## src/rtl/data_mem_init_if.sv

```systemverilog
// Port-A/port-B access and status bundle for data_mem_init.
// The master drives the access requests. The slave (the memory) returns read data and status.
interface data_mem_init_if #(
    parameter int DW = 8,
    parameter int AW = 8
);
    logic          WriteEn;
    logic          ReInit;
    logic [AW-1:0] DataAddress;
    logic [DW-1:0] DataIn;
    logic [AW-1:0] RdAddrB;
    logic [DW-1:0] DataOut;
    logic [DW-1:0] DataOutB;
    logic          Ready;
    logic          WrDropped;

    modport master (
        output WriteEn, ReInit, DataAddress, DataIn, RdAddrB,
        input  DataOut, DataOutB, Ready, WrDropped
    );

    modport slave (
        input  WriteEn, ReInit, DataAddress, DataIn, RdAddrB,
        output DataOut, DataOutB, Ready, WrDropped
    );
endinterface

```

## src/rtl/data_mem_init.sv

```systemverilog
// Data memory with a sequential init engine: it zero-fills [CLR_BASE, DEPTH-1] and then writes the preload table.
// Define DATA_MEM_SYNC_READ_EN to register both read ports. The default build uses combinational reads.
module data_mem_init #(
    parameter int DW       = 8,
    parameter int AW       = 8,
    parameter int CLR_BASE = 64
) (
    input logic           Clk,
    input logic           Reset,
    data_mem_init_if.slave bus
);
    localparam int DEPTH = 2 ** AW;

    localparam logic [1:0] ST_CLEAR   = 2'd0;
    localparam logic [1:0] ST_PRELOAD = 2'd1;
    localparam logic [1:0] ST_READY   = 2'd2;

    localparam logic [3:0]    LAST_IDX  = 4'd10;
    localparam logic [AW-1:0] PTR_START = AW'(CLR_BASE);
    localparam logic [AW-1:0] PTR_LAST  = AW'(DEPTH - 1);

    logic [DW-1:0] core [DEPTH];

    logic [1:0]    state_q, state_d;
    logic [AW-1:0] ptr_q, ptr_d;
    logic [3:0]    idx_q, idx_d;
    logic          ready_q, ready_d;
    logic          wr_drop_q, wr_drop_d;

    logic          mem_we;
    logic [AW-1:0] mem_addr;
    logic [DW-1:0] mem_wdata;

    // Address 139 is left out of the table; it keeps the zero written during clear.
    function automatic logic [AW-1:0] preload_addr(input logic [3:0] idx);
        logic [7:0] a;
        case (idx)
            4'd0:    a = 8'd130;
            4'd1:    a = 8'd131;
            4'd2:    a = 8'd132;
            4'd3:    a = 8'd133;
            4'd4:    a = 8'd134;
            4'd5:    a = 8'd135;
            4'd6:    a = 8'd136;
            4'd7:    a = 8'd137;
            4'd8:    a = 8'd138;
            4'd9:    a = 8'd140;
            default: a = 8'd141;
        endcase
        return AW'(a);
    endfunction

    function automatic logic [DW-1:0] preload_data(input logic [3:0] idx);
        logic [7:0] d;
        case (idx)
            4'd0:    d = 8'h60;
            4'd1:    d = 8'h48;
            4'd2:    d = 8'h78;
            4'd3:    d = 8'h72;
            4'd4:    d = 8'h6A;
            4'd5:    d = 8'h69;
            4'd6:    d = 8'h5C;
            4'd7:    d = 8'h7E;
            4'd8:    d = 8'h7B;
            4'd9:    d = 8'h20;
            default: d = 8'h00;
        endcase
        return DW'(d);
    endfunction

    always_comb begin
        state_d   = state_q;
        ptr_d     = ptr_q;
        idx_d     = idx_q;
        ready_d   = ready_q;
        wr_drop_d = bus.WriteEn && !ready_q;
        mem_we    = 1'b0;
        mem_addr  = ptr_q;
        mem_wdata = '0;
        case (state_q)
            ST_CLEAR: begin
                mem_we   = 1'b1;
                mem_addr = ptr_q;
                if (ptr_q == PTR_LAST) begin
                    state_d = ST_PRELOAD;
                    idx_d   = 4'd0;
                end else begin
                    ptr_d = ptr_q + AW'(1);
                end
            end
            ST_PRELOAD: begin
                mem_we    = 1'b1;
                mem_addr  = preload_addr(idx_q);
                mem_wdata = preload_data(idx_q);
                if (idx_q == LAST_IDX) begin
                    state_d = ST_READY;
                    ready_d = 1'b1;
                end else begin
                    idx_d = idx_q + 4'd1;
                end
            end
            ST_READY: begin
                // A write that comes with ReInit still commits; the clear pass then zeroes it if it lies in range.
                mem_we    = bus.WriteEn;
                mem_addr  = bus.DataAddress;
                mem_wdata = bus.DataIn;
                if (bus.ReInit) begin
                    state_d = ST_CLEAR;
                    ptr_d   = PTR_START;
                    ready_d = 1'b0;
                end
            end
            default: begin
                state_d = ST_CLEAR;
                ptr_d   = PTR_START;
                idx_d   = 4'd0;
                ready_d = 1'b0;
            end
        endcase
    end

    always_ff @(posedge Clk or negedge Reset) begin
        if (!Reset) begin
            state_q   <= ST_CLEAR;
            ptr_q     <= PTR_START;
            idx_q     <= 4'd0;
            ready_q   <= 1'b0;
            wr_drop_q <= 1'b0;
        end else begin
            state_q   <= state_d;
            ptr_q     <= ptr_d;
            idx_q     <= idx_d;
            ready_q   <= ready_d;
            wr_drop_q <= wr_drop_d;
        end
    end

    // The array has no reset. Writes are held off while Reset is low, so words below CLR_BASE survive.
    always_ff @(posedge Clk) begin
        if (Reset && mem_we) begin
            core[mem_addr] <= mem_wdata;
        end
    end

    assign bus.Ready     = ready_q;
    assign bus.WrDropped = wr_drop_q;

`ifdef DATA_MEM_SYNC_READ_EN
    logic [DW-1:0] dout_a_q, dout_a_d;
    logic [DW-1:0] dout_b_q, dout_b_d;

    always_comb begin
        dout_a_d = core[bus.DataAddress];
        dout_b_d = core[bus.RdAddrB];
    end

    always_ff @(posedge Clk or negedge Reset) begin
        if (!Reset) begin
            dout_a_q <= '0;
            dout_b_q <= '0;
        end else begin
            dout_a_q <= dout_a_d;
            dout_b_q <= dout_b_d;
        end
    end

    assign bus.DataOut  = dout_a_q;
    assign bus.DataOutB = dout_b_q;
`else
    assign bus.DataOut  = core[bus.DataAddress];
    assign bus.DataOutB = core[bus.RdAddrB];
`endif
endmodule

```

## src/flat_wrapper.sv

```systemverilog
// flat-port wrapper written by rule: the top's interface ports become plain ports
module data_mem_init_flat 
#(
    parameter int DW       = 8,
    parameter int AW       = 8,
    parameter int CLR_BASE = 64
)
  (Clk, Reset, bus_WriteEn, bus_ReInit, bus_DataAddress, bus_DataIn, bus_RdAddrB, bus_DataOut, bus_DataOutB, bus_Ready, bus_WrDropped);
  data_mem_init_if #(.DW(DW), .AW(AW)) bus_i ();
  input logic Clk;
  input logic Reset;
  input wire logic [$bits(bus_i.WriteEn)-1:0] bus_WriteEn;
  input wire logic [$bits(bus_i.ReInit)-1:0] bus_ReInit;
  input wire logic [$bits(bus_i.DataAddress)-1:0] bus_DataAddress;
  input wire logic [$bits(bus_i.DataIn)-1:0] bus_DataIn;
  input wire logic [$bits(bus_i.RdAddrB)-1:0] bus_RdAddrB;
  output wire logic [$bits(bus_i.DataOut)-1:0] bus_DataOut;
  output wire logic [$bits(bus_i.DataOutB)-1:0] bus_DataOutB;
  output wire logic [$bits(bus_i.Ready)-1:0] bus_Ready;
  output wire logic [$bits(bus_i.WrDropped)-1:0] bus_WrDropped;
  assign bus_i.WriteEn = bus_WriteEn;
  assign bus_i.ReInit = bus_ReInit;
  assign bus_i.DataAddress = bus_DataAddress;
  assign bus_i.DataIn = bus_DataIn;
  assign bus_i.RdAddrB = bus_RdAddrB;
  assign bus_DataOut = bus_i.DataOut;
  assign bus_DataOutB = bus_i.DataOutB;
  assign bus_Ready = bus_i.Ready;
  assign bus_WrDropped = bus_i.WrDropped;
  data_mem_init #(.DW(DW), .AW(AW), .CLR_BASE(CLR_BASE)) u_core (.Clk(Clk), .Reset(Reset), .bus(bus_i));
endmodule
```

## config.mk

```make
export PLATFORM = asap7
export DESIGN_NAME = data_mem_init_flat
export DESIGN_NICKNAME = d
export VERILOG_FILES = /design/src/rtl/data_mem_init_if.sv /design/src/rtl/data_mem_init.sv /design/src/flat_wrapper.sv
export SDC_FILE = /design/constraint.sdc
export NUM_CORES = 2
export LEC_CHECK = 0
export ABC_AREA = 1
export BUFFER_PORTS_ARGS = -buffer_cell BUFx2_ASAP7_75t_R
export CELL_PAD_IN_SITES_DETAIL_PLACEMENT = 0
export CELL_PAD_IN_SITES_GLOBAL_PLACEMENT = 1
export CORE_MARGIN = 2
export CORE_UTILIZATION = 45
export CORNER = WC
export CTS_CLUSTER_DIAMETER = 40
export DETAILED_ROUTE_END_ITERATION = 7
export GPL_ROUTABILITY_DRIVEN = 0
export PLACE_DENSITY_LB_ADDON = 0.1
export SYNTH_ARGS = -nofsm -noshare
export SYNTH_HDL_FRONTEND = slang
export SYNTH_SLANG_ARGS = --single-unit
export TNS_END_PERCENT = 30
```

## constraint.sdc

```tcl
# times in ps, capacitances in fF
create_clock -name Clk -period 1670 [get_ports Clk]
set_clock_uncertainty 5 [all_clocks]
set_input_delay 167 -clock Clk [delete_from_list [all_inputs] [get_ports Clk]]
set_output_delay 167 -clock Clk [all_outputs]
set_load 1 [all_outputs]
```

==> results.json <==
{
  "sw_frac_of_total_pct": 25.72,
  "setup_slack_ps": 426.7,
  "worst_path_largest_cell_delay_ps": 127,
  "max_freq_ghz": 0.8043,
  "grt_pass1_vias": 124770,
  "cp.required_ps": 1498,
  "core_um2": 4326,
  "final_hold_viol_count": 0,
  "post-route-drc-count": 0,
  "cellPowerDensity_nw_per_um2": 1425,
  "power.total_mw": 2.834,
  "track_usage_pct": 15.10,
  "die_area_um2": 4903,
  "pwr-share-seq_pct": 41.2,
  "clock_power_share_pct": 43.9,
  "combPwrFrac_pct": 14.9,
  "cts-hold-fix-buffers": 4,
  "clk_pin_slew_worst_paths_ps": 23,
  "grt_start_max_net_pins": 75,
  "diodes": 0,
  "h-tree-depth": 4,
  "io_pins": 46,
  "cts.sinks": 2064,
  "syn_inst": 16059,
  "yosysWarningCount": 1,
  "synth.cell_area_um2": 1962,
  "dr.pass1.iters": 4,
  "path_class": "in2out",
  "die_w_um": 70.02,
  "finalSetupTns_ps": 0,
  "drt-initial-drc-count": 1944,
  "tightestPinTransition_ps": 319.0,
  "arrival_ps": 1071,
  "timing.max_cap.violations": 0,
  "cts_setup_buffers": 0,
  "wl_per_cell_um": 3.967,
  "syn_to_final_growth_pct": 1.410,
  "cts_buffer_depth": 4,
  "crit_chain": "BUFx8 -> BUFx5 -> BUFx5 -> BUFx5 -> NOR2x1 -> OAI21x1 -> NAND2x1 -> AOI21x1 -> AOI21x1 -> AOI21x1 -> NAND2x1 -> AOI21x1 -> AOI22x1 -> BUFx2",
  "cts_root_buffer": "BUFx16f",
  "crit_slowest_cell": "BUFx5",
  "worst_setup_path_end_kind": "primary output",
  "timing.final.max_slew_violations": 0,
  "drt-vias-per-instance": 9.163,
  "hp-class": "in2async",
  "status": "finished, final reports clean",
  "worst_ir_drop_vdd_v": 0.0008031,
  "fin_crit_ps": 1243,
  "leakagePower_nw": 22440,
  "syn_area_per_cell_um2": 0.1221,
  "seq_area_frac_synth_pct": 30.75,
  "port_buffers": 45,
  "yosysUniqueCellTypes": 40,
  "gr-total-overflow": 0,
  "dp.cells": 15845,
  "rsz0062_at_grt": "false",
  "antenna_left": 0,
  "cts_resized": 0,
  "critPathMaxFanout": 53,
  "drive_gt1_share_pct": 16.25,
  "num_vias": 147521,
  "hpwl_um": 41350,
  "grt_pass1_wl_um": 87860,
  "design_area_um2": 1989,
  "cell_internal_pwr_mw": 2.082,
  "cts_buffers": 141,
  "nets": 15289,
  "async_flop_share_pct": 0.7752,
  "place_ws_ps": 444.3,
  "setup_violations": 0,
  "synthFlopType": "DFFHQNx1",
  "die_y_um": 70.02,
  "routed_wl_um": 63860,
  "relSlewSlack_pct": 0.3234,
  "rows": 243,
  "cp-start-kind": "primary input",
  "insertion_delay_ps": 172,
  "whs_ps": 37.99,
  "ys_ff_latch": 2064,
  "cpMostUsedCell": "AOI21x1",
  "cts_tree": "done",
  "power.switching_mw": 0.7289,
  "min_period_over_period_pct": 74.45,
  "initial_core_util_pct": 45.34,
  "final_cell_count_no_fill": 16100,
  "fin_util_pct": 45.98,
  "place_area_um2": 1912
}
## sequential cells by signal (all words and copies together), names as in the netlist
signal                cells
u_core.bus.WrDropped      1
u_core.idx_q              4
u_core.ptr_q              8
u_core.state_q            2
u_core.core            2048
u_core.bus.Ready          1
## cell usage after synthesis (3+ instances only)
| master | n | share of area (%) |
|---|---|---|
| AND3x1 | 31 | 0.14 |
| BUFx12f | 7 | 0.094 |
| BUFx2 | 1033 | 3.8 |
| AO21x1 | 889 | 4.0 |
| OA22x2 | 7 | 0.052 |
| INVx3 | 3 | 0.011 |
| AOI211x1 | 239 | 2.1 |
| OA21x2 | 1333 | 6.9 |
| XOR2x2 | 5 | 0.041 |
| BUFx6f | 75 | 0.56 |
| NOR2x2 | 109 | 0.81 |
| AND2x2 | 118 | 0.53 |
| NOR2x1 | 1519 | 6.8 |
| AOI21x1 | 1056 | 6.3 |
| OAI21x1 | 3326 | 20 |
| AOI22x1 | 18 | 0.13 |
| BUFx3 | 192 | 0.86 |
| NAND3x1 | 17 | 0.14 |
| NAND2x1 | 2673 | 12 |
| AO32x1 | 5 | 0.030 |
| INVx4 | 4 | 0.018 |
| NOR3x1 | 7 | 0.057 |
| DFFASRHQNx1 | 16 | 0.31 |
| AO22x1 | 7 | 0.047 |
| OR3x1 | 46 | 0.21 |
| INVx2 | 6 | 0.018 |
| AO22x2 | 3 | 0.022 |
| INVx1 | 956 | 2.1 |
| BUFx5 | 35 | 0.21 |
| DFFHQNx1 | 2048 | 30 |
| OAI22x1 | 27 | 0.20 |
| NAND2x2 | 45 | 0.33 |
| BUFx4f | 18 | 0.11 |
| OR2x2 | 119 | 0.53 |
| BUFx4 | 60 | 0.31 |
## cell families after synthesis
logic type,Yosys count,synth area share [%]
AOI/OAI and AO/OA,6911,39.58
xor gates and xnor gates,6,0.04906
buffers and inverters,2389,8.152
DFF,2064,30.75
other,1,0.002230
and+or+nand+nor,4688,21.46
## critical path: cells and delay by family
family / cells / cell delay (ps)
buf+inv: 5 / 450
compound gates: 6 / 202
simple gates: 3 / 111
## power groups by stage
| stage | logic (mW) | registers (mW) | clock network [mW] |
|---|---|---|---|
| global route | 0.435 | 1.17 | 1.29 |
| finish | 0.421 | 1.17 | 1.24 |
| global placement | 0.414 | 1.20 | 0 |
| CTS | 0.416 | 1.17 | 1.25 |
| floorplan | 0.336 | 1.20 | 0 |
| detailed placement | 0.415 | 1.20 | 0 |
## placed cells by master, fill, tap and decap left out, drive strengths merged, types with 17 or more instances in the layout
| cell type | n |
|---|---|
| DFFHQN | 2048 |
| AOI21 | 1056 |
| BUF | 691 |
| NAND3 | 17 |
| OAI21 | 3326 |
| AND3 | 33 |
| OR2 | 119 |
| AOI22 | 18 |
| NOR2 | 1628 |
| AOI211 | 239 |
| AO21 | 889 |
| AND2 | 118 |
| INV | 992 |
| NAND2 | 2718 |
| OA21 | 1333 |
| OR3 | 46 |
| OAI22 | 27 |
## cell type report
| cell class | instances | area [um2] |
|---|---|---|
| timing repair buffer | 464 | 44.78 |
| tie | 16 | 0.6998 |
| clock buffer | 227 | 74.77 |
| tap | 731 | 21.32 |
| multi-input combinational | 11605 | 1198 |
| sequential | 2064 | 603.3 |
| clock inverter | 24 | 2.318 |
| fill | 21847 | 2337 |
| inverter | 969 | 43.65 |
## metal layers
| layer | part of all wire, % | global-route usage, % | up-vias | wire, um |
|---|---|---|---|---|
| M5 | 2.9 | 2.763 | 14 | 1844 |
| M4 | 10 | 3.793 | 842 | 6584 |
| M1 | - | - | 51612 | - |
| M2 | 37 | 34.79 | 85778 | 23890 |
| M7 | 0.017 | 0 | - | 11 |
| M6 | 0.0063 | 0 | 4 | 4 |
| M3 | 49 | 31.71 | 9271 | 31530 |
## final timing paths
kind	end	startpoint	slack, ps	depth (start not counted)
worst max-delay path	bus_DataOutB[6]	bus_RdAddrB[0]	427	14
worst max register to register	u_core.core[248][5]	u_core.state_q[0]	463	12
worst min register to register	u_core.core[146][5]	u_core.core[146][5]	72	1
min in group Clk	u_core.state_q[1]	bus_ReInit	38	3
worst min-delay path	u_core.ptr_q[2]	Reset	38	3
max in group asynchronous	u_core.ptr_q[4]	Reset	1519	4
Power figures use the tool's default switching activity.
